$ cat src/rtl/fib_sequence_engine.sv
// fib_sequence_engine
// Fills an internal result buffer with the additive recurrence
// t[k] = t[k-1] + t[k-2], starting from two programmable seeds.
// A run starts with a start/done handshake. Each sum either wraps or
// saturates, and any carry sets a sticky overflow flag. A registered
// readback port gives access to the buffer, including while a run is
// in progress.

module fib_sequence_engine #(
    parameter int DATA_WIDTH = 32,
    parameter int DEPTH      = 16,
    parameter int ADDR_WIDTH = 4
) (
    input  logic                  clockSignal,
    input  logic                  resetSignal,
    input  logic                  start,
    input  logic [ADDR_WIDTH:0]   termCount,
    input  logic [DATA_WIDTH-1:0] seed0,
    input  logic [DATA_WIDTH-1:0] seed1,
    input  logic                  saturateMode,
    output logic                  busy,
    output logic                  done,
    output logic                  overflow,
    output logic [ADDR_WIDTH:0]   termsWritten,
    input  logic                  readEnable,
    input  logic [ADDR_WIDTH-1:0] readAddress,
    output logic [DATA_WIDTH-1:0] dataRead,
    output logic                  readValid
);

    // Counts and indices carry one extra bit so that the value DEPTH itself
    // can be represented.
    localparam logic [ADDR_WIDTH:0] DEPTH_COUNT = (ADDR_WIDTH + 1)'(DEPTH);
    localparam logic [ADDR_WIDTH:0] ZERO_TERMS  = '0;
    localparam logic [ADDR_WIDTH:0] ONE_TERM    = (ADDR_WIDTH + 1)'(1);
    localparam logic [ADDR_WIDTH:0] TWO_TERMS   = (ADDR_WIDTH + 1)'(2);

    typedef enum logic [2:0] {
        IDLE,
        SEED0,
        SEED1,
        CALC,
        DONE
    } stateType;

    stateType              state;

    // Values captured when start is accepted. They stay frozen for the whole run.
    logic [ADDR_WIDTH:0]   countReg;
    logic [DATA_WIDTH-1:0] seed0Reg;
    logic [DATA_WIDTH-1:0] seed1Reg;
    logic                  satReg;

    // Recurrence state: termA is t[k-2] and termB is t[k-1]. writeIdx is the
    // buffer slot that receives t[k].
    logic [DATA_WIDTH-1:0] termA;
    logic [DATA_WIDTH-1:0] termB;
    logic [ADDR_WIDTH:0]   writeIdx;

    logic [DATA_WIDTH-1:0] bufMem [DEPTH];

    logic [DATA_WIDTH:0]   sumWide;
    logic [DATA_WIDTH-1:0] nextTerm;
    logic [ADDR_WIDTH:0]   lastIdx;
    logic [ADDR_WIDTH:0]   clampedCount;
    logic                  readInRange;

    // Requested term counts above the buffer size are limited to the buffer size.
    function automatic logic [ADDR_WIDTH:0] clampCount(input logic [ADDR_WIDTH:0] requested);
        if (requested > DEPTH_COUNT) begin
            return DEPTH_COUNT;
        end
        return requested;
    endfunction

    // Turns a carry-extended sum into a stored term. With saturation, the
    // result is pinned at all-ones. Otherwise the carry is discarded
    // (modulo 2^DATA_WIDTH).
    function automatic logic [DATA_WIDTH-1:0] limitTerm(input logic [DATA_WIDTH:0] sum,
                                                        input logic                saturate);
        if (sum[DATA_WIDTH] && saturate) begin
            return '1;
        end
        return sum[DATA_WIDTH-1:0];
    endfunction

    // Sum of the two previous terms, the limited next term and the index of the final term.
    always_comb begin
        sumWide      = {1'b0, termA} + {1'b0, termB};
        nextTerm     = limitTerm(sumWide, satReg);
        lastIdx      = countReg - ONE_TERM;
        clampedCount = clampCount(termCount);
        readInRange  = ({1'b0, readAddress} < DEPTH_COUNT);
    end

    // Run sequencer: captures the inputs, writes the seeds and then one computed
    // term per cycle, and drives the registered handshake and status outputs.
    always_ff @(posedge clockSignal) begin
        if (resetSignal) begin
            state        <= IDLE;
            busy         <= 1'b0;
            done         <= 1'b0;
            overflow     <= 1'b0;
            termsWritten <= '0;
            countReg     <= '0;
            seed0Reg     <= '0;
            seed1Reg     <= '0;
            satReg       <= 1'b0;
            termA        <= '0;
            termB        <= '0;
            writeIdx     <= '0;
            for (int i = 0; i < DEPTH; i++) begin
                bufMem[i] <= '0;
            end
        end else begin
            case (state)
                IDLE: begin
                    if (start) begin
                        countReg     <= clampedCount;
                        seed0Reg     <= seed0;
                        seed1Reg     <= seed1;
                        satReg       <= saturateMode;
                        termsWritten <= '0;
                        overflow     <= 1'b0;
                        if (clampedCount == ZERO_TERMS) begin
                            // Nothing to write: go straight to the done pulse.
                            state <= DONE;
                            done  <= 1'b1;
                        end else begin
                            state <= SEED0;
                            busy  <= 1'b1;
                        end
                    end
                end

                SEED0: begin
                    bufMem[0]    <= seed0Reg;
                    termsWritten <= ONE_TERM;
                    if (countReg == ONE_TERM) begin
                        state <= DONE;
                        busy  <= 1'b0;
                        done  <= 1'b1;
                    end else begin
                        state <= SEED1;
                    end
                end

                SEED1: begin
                    bufMem[1]    <= seed1Reg;
                    termsWritten <= TWO_TERMS;
                    termA        <= seed0Reg;
                    termB        <= seed1Reg;
                    writeIdx     <= TWO_TERMS;
                    if (countReg == TWO_TERMS) begin
                        state <= DONE;
                        busy  <= 1'b0;
                        done  <= 1'b1;
                    end else begin
                        state <= CALC;
                    end
                end

                CALC: begin
                    bufMem[writeIdx[ADDR_WIDTH-1:0]] <= nextTerm;
                    // Sticky flag: it only ever sets during a run. Once the
                    // terms saturate, every later sum carries as well.
                    if (sumWide[DATA_WIDTH]) begin
                        overflow <= 1'b1;
                    end
                    termA        <= termB;
                    termB        <= nextTerm;
                    writeIdx     <= writeIdx + 1'b1;
                    termsWritten <= termsWritten + 1'b1;
                    if (writeIdx == lastIdx) begin
                        state <= DONE;
                        busy  <= 1'b0;
                        done  <= 1'b1;
                    end
                end

                DONE: begin
                    state <= IDLE;
                    done  <= 1'b0;
                end

                default: begin
                    state <= IDLE;
                    busy  <= 1'b0;
                    done  <= 1'b0;
                end
            endcase
        end
    end

    // Registered readback: one cycle of latency. The output holds its value
    // between requests. A read of the slot being written on the same edge
    // returns the old contents.
    always_ff @(posedge clockSignal) begin
        if (resetSignal) begin
            dataRead  <= '0;
            readValid <= 1'b0;
        end else begin
            readValid <= readEnable;
            if (readEnable) begin
                dataRead <= readInRange ? bufMem[readAddress] : '0;
            end
        end
    end

endmodule

$ cat config.mk
export PLATFORM = asap7
export DESIGN_NAME = fib_sequence_engine
export DESIGN_NICKNAME = d
export VERILOG_FILES = /design/src/rtl/fib_sequence_engine.sv
export SDC_FILE = /design/constraint.sdc
export NUM_CORES = 1
export LEC_CHECK = 0
export BUFFER_PORTS_ARGS = -buffer_cell BUFx4_ASAP7_75t_R
export CAP_MARGIN = 20
export CORE_ASPECT_RATIO = 0.6
export CORE_MARGIN = 1.2
export CORE_UTILIZATION = 63
export CORNER = WC
export CTS_CLUSTER_DIAMETER = 8
export DETAILED_ROUTE_END_ITERATION = 7
export PLACE_DENSITY = 0.91
export SLEW_MARGIN = 20
export SYNTH_ARGS = -nofsm -noshare
export SYNTH_HDL_FRONTEND = slang
export SYNTH_SLANG_ARGS = --single-unit
$ cat constraint.sdc
# times in ps, capacitances in fF
create_clock -name clockSignal -period 820 [get_ports clockSignal]
set_input_delay 123 -clock clockSignal [delete_from_list [all_inputs] [get_ports clockSignal]]
set_output_delay 123 -clock clockSignal [all_outputs]
set_load 5 [all_outputs]
Yosys cells after proc, flatten, opt, wreduce, memory -nomap -nowiden
Memory sizes are Yosys's and may differ from the RTL's. A register that Yosys moved wholly into a read port is not among the register bits.
Cells that the tools add are included.
{"block": "totals", "mem_bits_ro": 0, "latch_bits": 0, "n_memories": 1, "regBits": 151, "wordCells": 97, "ram_bits": 512}
{"block": "classes", "reduce_logical": 13, "n_shift": 0, "multipliers": 0, "bitwise": 3, "muxes": 48, "eq_ne": 14, "order_cmp": 1, "addsub": 4, "n_div": 0}
{"name": "bufMem", "words": 16, "width": 32, "read_ports": 1, "rd_clocked_by_memory_dff": 1, "wr": 16, "line": "60", "text": "logic [DATA_WIDTH-1:0] bufMem [DEPTH];"}
{"cell": "$mux W32", "count": 5}
{"cell": "$pmux W32 S2", "count": 2}
{"cell": "$add A32 B32 Y33", "count": 1}
{"cell": "$reduce_or A32 Y1", "count": 1}
{"cell": "$mux W1", "count": 26}
{"cell": "$pmux W5 S4", "count": 1}
{"cell": "$mux W3", "count": 5}
{"cell": "$mux W5", "count": 3}
{"cell": "$ne A2 B2 Y1 const B", "count": 7}
{"cell": "$pmux W3 S4", "count": 1}
{"cell": "$add A5 B1 Y5 const B", "count": 2}
{"cell": "$pmux W5 S2", "count": 1}
{"cell": "$eq A3 B2 Y1 const B", "count": 2}
{"cell": "$reduce_and A2 Y1", "count": 3}
{"cell": "$reduce_and A6 Y1", "count": 1}
{"cell": "$eq A5 B1 Y1 const B", "count": 1}
{"cell": "$eq A5 B2 Y1 const B", "count": 1}
{"cell": "$eq A5 B5 Y1", "count": 1}
{"cell": "$gt A5 B5 Y1 const B", "count": 1}
{"cell": "$logic_not A5 Y1", "count": 1}
{"cell": "$pmux W1 S5", "count": 1}
{"cell": "$reduce_and A5 Y1", "count": 1}
{"cell": "$sub A5 B1 Y5 const B", "count": 1}
{"cell": "$mux W4", "count": 1}
{"cell": "11 further kinds", "count": 13}

Logic depth before layout (Yosys ltp)
Gate-level depths: netlist of run 1.
{"block": "logic_depth", "ltp_word": 7, "depth_mapped": 13, "depth_no_buf": 11}

Worst setup path after synthesis of run 1
No wires, ideal clock.
{"block": "synth_timing", "path_type": "register to register", "startpoint": "reg termB[0]", "endpoint": "mem bufMem[10][31]", "slack_ps": 146.1, "path_buffers": 2, "stages_incl_launch_ff": 13, "synth_period_minus_slack_ps": 673.9, "t_required_ps": 791.2, "t_arrival_ps": 645.2, "path_cell_list": "DFFHQNx1 OR2x2 FAx1 INVx1 MAJx2 OA21x2 OR5x1 AO21x1 AO31x2 BUFx4f NAND2x1 BUFx3 OA21x2"}
{"element": "start, declared", "line": "57", "text": "logic [DATA_WIDTH-1:0] termB;"}
{"element": "start signal, assigned", "line": "152", "text": "termB <= seed1Reg;"}
{"element": "start signal, assigned", "line": "171", "text": "termB <= nextTerm;"}
{"element": "end, declared", "line": "60"}

==> impl_results.md, run 1 <==
* Outcome: completed
* Clock skew at 14.8 ps
* Dpl cells at approximately 4000
* # Post-CTS Setup Buffers at 0
* CP startpoint kind: register
* DR iter-0 viols at between 1000 and 1500
* Internal power at 1220 uW
* Worst Path Max Fanout at 33
* Max Clk Rate at ~1300 MHz
* Minimum clock period at 769 ps
* Maxcap violations at 0
* Clock power share at roughly a third
* Total gr overflow at 0
* Switching power at 464 uW
* I/O Buffers at about 120
* Final Hold Violating Endpoints at 0
* # hold bufs at CTS at 0
* Placer Congestion at between 0.6 and 0.7
* Die Y-Extent at ~25 um
* Top-count cell post-synth: DFFHQNx1
* Part of the cycle the worst path needs at 93.8%
* CTS clk-pin slew, worst paths at about 28 ps
* PostCTS Resize Cnt at 0
* Post-DP HPWL at 7.71 mm
* Min-Delay Path Class: input port to register
* 1st-pass router iterations at 5
* Largest net degree at the start of global routing at 109
* Max transition margin at 18.6%
* Final setup TNS at 0 ps
* Rows at 82
* RSZ-0062 raised after global routing: no
* Worst EP required at ~920 ps
* Vias in the first global route at 32200
* Synth Area per Inst at around 0.13 sq um
* Fin Hold WS at 30.8 ps
* Highest ir drop seen on vdd at 2630 uV
* Final Setup Violations at 0
* Seq/Total Area, Yosys at 38.7%
* Synth warn at 1
* Clock tree root driver cell: BUFx8
* CP endpoint kind: register
* Pins Over Slew Limit at 0
* Antenna Cells at 0
* Worst-path cell chain: OR2x2 > FAx1 > INVx1 > MAJx2 > OA21x2 > OR5x1 > AO21x1 > AO31x2 > BUFx6f > AND2x2 > BUFx3 > OAI21x1
* Share of power burned in registers at 51.4%
* Crit-path slowest cell: OR5x1
* Top Ports at about 120
* Kind of critical path: register to register
* Actual slew at the worst max-slew pin at 261 ps
* Area occupied by registers at 203 sq um
* WL M3 at between 5 and 6 mm
* Synth async-reset ratio at 0%
* Multi-input logic area at 267 sq um
* Buffer depth of the longest clock path at 3
* Final Cell Area at 531 sq um
* Initial Util at 63.6%
* Net count after synthesis at roughly 4200
* CTS H-tree lvls at 2
* Fin util at 64.5%
* Combinational share of power at 16.9%
* Final Instance Count excl. Fillers at 4078
* Inserted Clock Buffers at 35
* Final #Nets at 3927
* CTS tree: built
* Distinct cells, synth at 43
* LEAKAGE at 7.25 uW
* Area after DPL at around 500 sq um
* Sink Count at 695
* Post-synth top area cell: DFFHQNx1
* Pwr Density at 3190 mW/mm^2
* Synthesized flop and latch total at between 600 and 700
* Core area at 823 sq um
* Skew-Pair Late Insertion Delay at ~140 ps
* Die width at 39.6 um
* WL final at approximately 12 mm
* Routed len/inst at 2.91 um
* CP peak stage delay at 96 ps
* Via count at 37600
* Commonest cells in the synthesized netlist: DFFHQNx1 (695), BUFx2 (468), OR3x1 (447)
* First-pass GRT wire length at between 15 and 20 mm
* Die Area at roughly 1000 sq um
* Antenna Nets Post-Route at 0
* WL M2 at 3.88 mm
* Ys flop type: DFFHQNx1
* Synth top area share at roughly 39%
* GRT Total Usage at 14.0%
* Vias per cell at approximately 9.2
* WP data arrival at 871 ps
* Share of layout cells above drive strength 1 at 30.3%
* DR DRC count at 0
* Routed wl M4 at 2.41 mm
* Switching share of power at a little over a quarter
* Synth-to-Final Area Change at 1.44%
* Number of fill cells at approximately 3700
* Cells taking the most area after synthesis: DFFHQNx1 (39%), OAI21x1 (8.8%), OA211x2 (8.4%)
* Area of the mapped netlist at 523 sq um
* Post-Synthesis Cells at 4087
[power groups by stage]
stage	sequential (uW)	clock, uW	combinational [uW]
4_1_cts	871	534	280
3_5_place_dp	898	0	279
6_report	871	538	286
3_3_place_gp	898	0	276
2_1_floorplan	887	0	261
5_1_grt	872	556	296
[flip-flops by register name (all words and copies together), names as in the netlist, 3 cells and up]
name	count
termA	32
termsWritten	5
writeIdx	5
seed0Reg	32
bufMem	512
termB	32
state	3
countReg	5
dataRead	32
seed1Reg	32
[routing by layer]
metal  global-route usage, %  vias to the layer above  part of all wire [%]
M4                      4.54                      281                    20
M5                      1.38                        6                   1.7
M3                      26.4                     3771                    45
M2                      36.0                    19900                    33
M7                         0                        -                     0
M6                         0                        0                0.0084
M1                         -                    13600                     -
[critical path, delay by kind of cell, from the launching register on]
family | cells | cell delay [ps]
flops | 1 | 95
compound gates | 4 | 164
buf+inv | 3 | 143
simple gates | 3 | 215
fa+ha+maj | 2 | 97
[metrics by stage]
stage | power (uW) | setup slack (ps)
finish | 1690 | 50.5
global route | 1720 | 39.3
CTS | 1690 | 70.9
detailed placement | 1180 | 80.4
global placement | 1170 | 92.2
floorplan | 1150 | 146
[final cells by class]
| type | count | area share [%] |
|---|---|---|
| clock buffer | 54 | 2.52 |
| timing repair buffer | 226 | 4.59 |
| tap | 206 | 1.13 |
| multi-input combinational | 2509 | 50.2 |
| clock inverter | 7 | 0.189 |
| sequential | 695 | 38.2 |
| inverter | 381 | 3.17 |
[cells by family (layout without fill, tap and decap cells)]
logic type / after synthesis / in the layout / synth area share [%]
adders and majority gates: 23 / 23 / 0.591
xor gates and xnor gates: 73 / 73 / 2.26
and+or+nand+nor: 1080 / 1080 / 18.4
AOI/OAI and AO/OA: 1333 / 1333 / 29.7
buffers and inverters: 883 / 668 / 10.3
DFF: 695 / 695 / 38.7
[worst paths after layout]
| path | cells past startpoint | from | slack (ps) | to |
|---|---|---|---|---|
| worst max-delay path | 12 | termA[0] | 51 | bufMem[6][8] |
| worst min-delay path | 2 | resetSignal | 31 | bufMem[1][14] |
| worst max register to register | 12 | termA[0] | 51 | bufMem[6][8] |
| worst min register to register | 2 | bufMem[8][2] | 93 | bufMem[8][2] |
[cell usage in the layout, fill, tap and decap left out, types with 36 or more instances in the layout]
| cell | n |
|---|---|
| AND2x2 | 55 |
| AND3x1 | 89 |
| AO21x1 | 153 |
| BUFx16f | 36 |
| BUFx2 | 46 |
| BUFx4 | 116 |
| DFFHQNx1 | 695 |
| INVx1 | 376 |
| NAND2x1 | 352 |
| NOR2x1 | 36 |
| OA211x2 | 378 |
| OA21x2 | 204 |
| OA222x2 | 50 |
| OAI21x1 | 396 |
| OAI22x1 | 58 |
| OR2x2 | 55 |
| OR3x1 | 447 |
(Power assumes the default switching activity.)
==> run 2: changes to the inputs <==
CORE_ASPECT_RATIO = 1.4   (was 0.6)
PLACE_DENSITY = not set   (was 0.91)
PLACE_DENSITY_LB_ADDON = 0.08   (was not set)
==> run 2 against run 1 <==
Wire length up 4.6%. Total power up 1.5%. Clock-buffer cell count up 4. First-iteration DRC count down 29%. Flip-flop and latch count unchanged. Clock skew down 0.41 ps. Die area down 0.26%. Fmax down 2.3%. Largest power group unchanged. Critical path type unchanged. Clock power up 4.8%. Largest cell class unchanged. Non-clock buffer count up 7. Via count down 0.79%.
==> impl_results.md, run 2 (same netlist as run 1, synthesis figures left out) <==
* Die width at 26.8 um (was 39.6 um)
* Power Total at 1720 uW (was 1690 uW)
* Antenna Nets Post-Route at 0 (unchanged)
* Most frequent cells in the layout: DFFHQNx1 (695), OR3x1 (447), OAI21x1 (396) (unchanged)
* # hold bufs at CTS at 0 (unchanged)
* CTS H-tree lvls at 2 (unchanged)
* Max transition margin at 20.9% (was 18.6%)
* Worst Hold Depth at 2 (unchanged)
* # Post-CTS Setup Buffers at 0 (unchanged)
* Kind of critical path: register to register (unchanged)
* Final Hold Violating Endpoints at 0 (unchanged)
* CP endpoint kind: register (unchanged)
* Antenna Cells at 0 (unchanged)
* Part of the cycle the worst path needs at 96.0% (was 93.8%)
* Number of fill cells at 4206 (was 3675)
* Worst-path cell chain: OR2x2 > FAx1 > INVx1 > MAJx2 > OA21x2 > OR5x1 > AO21x1 > AO31x2 > BUFx2 > NAND2x1 > AO221x1 (was OR2x2 > FAx1 > INVx1 > MAJx2 > OA21x2 > OR5x1 > AO21x1 > AO31x2 > BUFx6f > AND2x2 > BUFx3 > OAI21x1)
* R2r worst-path depth at 11 (was 12)
* RSZ-0062 raised after global routing: no (unchanged)
* CP startpoint kind: register (unchanged)
* CTS tree: built (unchanged)
* Worst r2r src: termA[0] (unchanged)
* Final Setup Violations at 0 (unchanged)
* WP data arrival at 894 ps (was 871 ps)
* I/O Buffers at 118 (unchanged)
* Post-DP HPWL at 7.98 mm (was 7.71 mm)
* Crit-path slowest cell: DFFHQNx1 (was OR5x1)
* Actual slew at the worst max-slew pin at 253 ps (was 261 ps)
* Routed len/inst at 3.00 um (was 2.91 um)
* DR iter-0 viols at 989 (was 1401)
* Clock tree root driver cell: BUFx8 (unchanged)
* Min-Delay Path Class: input port to register (unchanged)
* Critical Path End: bufMem[0][15] (was bufMem[6][8])
* Pins Over Slew Limit at 0 (unchanged)
* RR Endpoint: bufMem[0][15] (was bufMem[6][8])
* Buffer depth of the longest clock path at 3 (unchanged)
* Area occupied by registers at 203 sq um (unchanged)
* Worst Path Max Fanout at 17 (was 33)
* Sink Count at 695 (unchanged)
* Worst EP required at 926 ps (was 921 ps)
* Total gr overflow at 0 (unchanged)
* Synth-to-Final Area Change at 1.96% (was 1.44%)
* Final setup TNS at 0 ps (unchanged)
* Die Area at 977 sq um (was 979 sq um)
* Placer Congestion at 0.603 (was 0.644)
* Top Ports at 119 (unchanged)
* WL final at 12.4 mm (was 11.9 mm)
* 1st-pass router iterations at 5 (unchanged)
* Core area at 820 sq um (was 823 sq um)
* Multi-input logic area at 267 sq um (unchanged)
* Outcome: completed (unchanged)
* Clock skew at 14.4 ps (was 14.8 ps)
* Minimum clock period at 787 ps (was 769 ps)
* Rows at 125 (was 82)
* PostCTS Resize Cnt at 0 (unchanged)
* Max FFs per register at 512 (unchanged)
* Most common cell after layout, fill and taps aside: DFFHQNx1 (unchanged)
* Die Y-Extent at 36.5 um (was 24.7 um)
* Skew-Pair Late Insertion Delay at 139 ps (was 136 ps)
* Share of layout cells above drive strength 1 at 30.5% (was 30.3%)
* Vias in the first global route at 33100 (was 32200)
* Worst setup margin at 32.5 ps (was 50.5 ps)
* Via count at 37300 (was 37600)
* Max Clk Rate at 1270 MHz (was 1300 MHz)
* Pwr Density at 3220 mW/mm^2 (was 3190 mW/mm^2)
* Largest net degree at the start of global routing at 91 (was 109)
* Flop2flop setup slack at 33 ps (was 51 ps)
* First-pass GRT wire length at 18.5 mm (was 17.8 mm)
* Pre-CTS setup slack at 47.8 ps (was 80.4 ps)
* CP startpoint: termA[0] (unchanged)
* Maxcap violations at 0 (unchanged)
* LEAKAGE at 7.29 uW (was 7.25 uW)
* DR DRC count at 0 (unchanged)
* Vias per cell at 9.01 (was 9.21)
* CP peak stage delay at 97 ps (was 96 ps)
* Inserted Clock Buffers at 39 (was 35)
* Initial Util at 63.8% (was 63.6%)
* CTS clk-pin slew, worst paths at 24 ps (was 28 ps)
* Most flop-heavy register: bufMem (unchanged)
* Final #Nets at 3938 (was 3927)
* Highest ir drop seen on vdd at 1440 uV (was 2630 uV)
* GRT Total Usage at 14.8% (was 14.0%)
## run 2: cell types whose count changed in the layout (fill, tap and decap cells not counted), sizes merged
cell,previous run,this run
BUF,280,291
INV,387,390
## run 2: power breakdown
| part | switching (uW) | total, uW | leakage [uW] | internal, uW |
|---|---|---|---|---|
| Sequential | 33.2 | 871 | 1.78 | 836 |
| Combinational | 164 | 284 | 5.19 | 115 |
| Clock | 275 | 564 | 0.324 | 288 |
## run 2: cell type report
cell class                 count  area share [%]
clock inverter                10           0.260
timing repair buffer         233            4.61
sequential                   695            38.0
tap                          250            1.37
clock buffer                  58            2.67
multi-input combinational   2509            50.0
inverter                     381            3.14
## run 2: critical path, delay by kind of cell, from the launching register on
| kind | cells | cell delay, ps |
|---|---|---|
| flip-flops | 1 | 97 |
| buffers and inverters | 2 | 87 |
| AND/OR/NAND/NOR | 3 | 234 |
| AO/OA/AOI/OAI | 4 | 240 |
| adder cells (fa/ha/maj) | 2 | 93 |
## run 2: worst min-delay path by stage
stage	end	startpoint	slack [ps]
detailed placement	bufMem[5][4]	bufMem[5][4]	93
finish	termsWritten[4]	resetSignal	43
CTS	seed1Reg[21]	seed1[21]	37
floorplan	termA[28]	termB[28]	89
global placement	bufMem[13][5]	bufMem[13][5]	93
global route	seed1Reg[4]	seed1[4]	31
## run 2: layer usage
| layer | vias up | routed length (um) | global-route usage (%) |
|---|---|---|---|
| M7 | - | 0 | 0 |
| M6 | 0 | 0 | 0 |
| M5 | 0 | 294 | 2.54 |
| M4 | 251 | 1460 | 2.55 |
| M3 | 2804 | 6470 | 32.4 |
| M2 | 20600 | 4190 | 33.9 |
| M1 | 13600 | - | - |
## run 2: stage by stage
step           utilization, %  cells  hold WS, ps  instance area [sq um]
2_1_floorplan               -   4087         89.5                    523
3_3_place_gp             62.7   4048         92.7                    514
3_5_place_dp             62.8   4054         92.7                    515
4_1_cts                  64.7   4122         37.0                    531
5_1_grt                  65.1   4136         30.6                    534
6_report                 65.1   4136         43.3                    534
==> run 3: changes to the inputs <==
CORE_UTILIZATION = 67   (was 63)
clock period = 940 ps   (was 820 ps; I/O delays follow)
==> run 3 against run 2 <==
Die area decreased by 5.5%. First-iteration DRC count decreased by 2.4%. Via count about the same. Utilization increased by 4.2 points. Total power decreased by 11%. Combinational power decreased by 13%. Wire length decreased by 3.1%.
==> impl_results.md, run 3 (same netlist as run 1, synthesis figures left out) <==
* Outcome: completed (unchanged)
* First-pass GRT wire length at 18.1 mm (was 18.5 mm)
* Total gr overflow at 0 (unchanged)
* Largest net degree at the start of global routing at 92 (was 91)
* Pre-CTS setup slack at 158 ps (was 47.8 ps)
* Clock skew at 16.0 ps (was 14.4 ps)
* Routed wl M4 at 1.41 mm (was 1.46 mm)
* Worst EP required at 1045 ps (was 926 ps)
* Rows at 121 (was 125)
* Vias per cell at 9.08 (was 9.01)
* Crit-path slowest cell: DFFHQNx1 (unchanged)
* Flop2flop setup slack at 143 ps (was 33 ps)
* CTS clk-pin slew, worst paths at 24 ps (about the same)
* Fin util at 69.3% (was 65.1%)
* CTS H-tree lvls at 2 (unchanged)
* Via count at 37300 (about the same)
* Worst r2r src: termB[0] (was termA[0])
* Crit-path leading delay family: simple AND/OR/NAND/NOR gates (was compound AO/OA/AOI/OAI gates)
* Sink Count at 695 (unchanged)
* Placer Congestion at 0.596 (was 0.603)
* Worst setup margin at 143 ps (was 32.5 ps)
* WP data arrival at 902 ps (was 894 ps)
* Area occupied by registers at 203 sq um (unchanged)
* Antenna Cells at 0 (unchanged)
* Inserted Clock Buffers at 38 (was 39)
* Maxcap violations at 0 (unchanged)
* Final #Nets at 3915 (was 3938)
* Max Clk Rate at 1250 MHz (was 1270 MHz)
* Vias in the first global route at 33100 (about the same)
* GRT Total Usage at 15.2% (was 14.8%)
* Die Area at 923 sq um (was 977 sq um)
* Power Total at 1530 uW (was 1720 uW)
* Top Ports at 119 (unchanged)
* Actual slew at the worst max-slew pin at 254 ps (was 253 ps)
* Multi-input logic area at 267 sq um (unchanged)
* CP startpoint: termB[0] (was termA[0])
* CP endpoint kind: register (unchanged)
* Fin Hold WS at 62.1 ps (was 43.3 ps)
* Most common cell after layout, fill and taps aside: DFFHQNx1 (unchanged)
* Core area at 769 sq um (was 820 sq um)
* Clock tree root driver cell: BUFx8 (unchanged)
* Buf+Inv Stages, Crit Path at 3 (was 2)
* Buffer depth of the longest clock path at 3 (unchanged)
* Pwr Density at 2870 mW/mm^2 (was 3220 mW/mm^2)
* I/O Buffers at 118 (unchanged)
* Routed len/inst at 2.93 um (was 3.00 um)
* Final setup TNS at 0 ps (unchanged)
* WL M3 at 6.34 mm (was 6.47 mm)
* Synth-to-Final Area Change at 1.83% (was 1.96%)
* DR DRC count at 0 (unchanged)
* Most frequent cells in the layout: DFFHQNx1 (695), OR3x1 (447), OAI21x1 (396) (unchanged)
* 1st-pass router iterations at 5 (unchanged)
* Most flop-heavy register: bufMem (unchanged)
* Worst-path cell chain: OR2x2 > FAx1 > INVx1 > MAJx2 > OA21x2 > OR5x1 > AO21x1 > AO31x2 > BUFx5 > AND2x2 > BUFx2 > OAI21x1 (was OR2x2 > FAx1 > INVx1 > MAJx2 > OA21x2 > OR5x1 > AO21x1 > AO31x2 > BUFx2 > NAND2x1 > AO221x1)
* Antenna Nets Post-Route at 0 (unchanged)
* Worst Path Max Fanout at 33 (was 17)
* Min-Delay Path Class: input port to register (unchanged)
* Number of fill cells at 3881 (was 4206)
* Min-Delay Startpoint: seed0[10] (was resetSignal)
* Max transition margin at 20.6% (was 20.9%)
* Highest ir drop seen on vdd at 1540 uV (was 1440 uV)
* # Post-CTS Setup Buffers at 0 (unchanged)
* LEAKAGE at 7.25 uW (was 7.29 uW)
* WL M2 at 4.04 mm (was 4.19 mm)
* Post-DP HPWL at 7.75 mm (was 7.98 mm)
* CTS tree: built (unchanged)
* # hold bufs at CTS at 0 (unchanged)
* RSZ-0062 raised after global routing: no (unchanged)
* Final Setup Violations at 0 (unchanged)
* Skew-Pair Late Insertion Delay at 140 ps (was 139 ps)
* Uppermost layer routed: M6 (was M5)
* Part of the cycle the worst path needs at 84.8% (was 96.0%)
* Kind of critical path: register to register (unchanged)
* Pins Over Slew Limit at 0 (unchanged)
* Minimum clock period at 797 ps (was 787 ps)
* Die Y-Extent at 35.5 um (was 36.5 um)
* PostCTS Resize Cnt at 0 (unchanged)
* Final Hold Violating Endpoints at 0 (unchanged)
* DR iter-0 viols at 965 (was 989)
* Max FFs per register at 512 (unchanged)
* CP startpoint kind: register (unchanged)
* CP peak stage delay at 103 ps (was 97 ps)
* Die width at 26.0 um (was 26.8 um)
* Initial Util at 68.0% (was 63.8%)
* WL final at 12.0 mm (was 12.4 mm)
* Share of layout cells above drive strength 1 at 30.1% (was 30.5%)
==> run 3: worst reg2reg max path, stage by stage, from the launching register on <==
cell      delay (ps)
DFFHQNx1         103
OR2x2             50
FAx1              45
INVx1             30
MAJx2             49
OA21x2            40
OR5x1             93
AO21x1            59
AO31x2            36
BUFx5             68
AND2x2            69
BUFx2             75
OAI21x1           47
==> run 3: report_power, final <==
group / switching [uW] / leakage [uW] / internal (uW)
Combinational: 141 / 5.12 / 99.9
Sequential: 30.0 / 1.78 / 729
Clock: 243 / 0.357 / 281
Total: 414 / 7.25 / 1110
==> run 3: worst paths after layout <==
| kind | to | cells past startpoint |
|---|---|---|
| hold reg to reg | termA[0] | 1 |
| setup / recovery | bufMem[11][7] | 12 |
| setup reg to reg | bufMem[11][7] | 12 |
| hold / removal | seed0Reg[10] | 2 |
==> run 3: metal layers <==
layer | vias up | global-route usage (%)
M7 | - | 0
M6 | 0 | 0
M3 | 2834 | 33.7
M1 | 13600 | -
M4 | 230 | 2.43
M5 | 2 | 2.16
M2 | 20700 | 34.8
==> run 3: area by class of cell <==
cell class | count | area share, %
sequential | 695 | 38.0
multi-input combinational | 2509 | 50.0
clock buffer | 59 | 2.96
clock inverter | 9 | 0.350
timing repair buffer | 211 | 4.16
tap | 242 | 1.32
inverter | 381 | 3.15
==> run 3: stage by stage <==
stage          instances  instance area [sq um]
2_1_floorplan       4087                    523
3_3_place_gp        4024                    513
3_5_place_dp        4028                    513
4_1_cts             4096                    531
5_1_grt             4106                    533
6_report            4106                    533
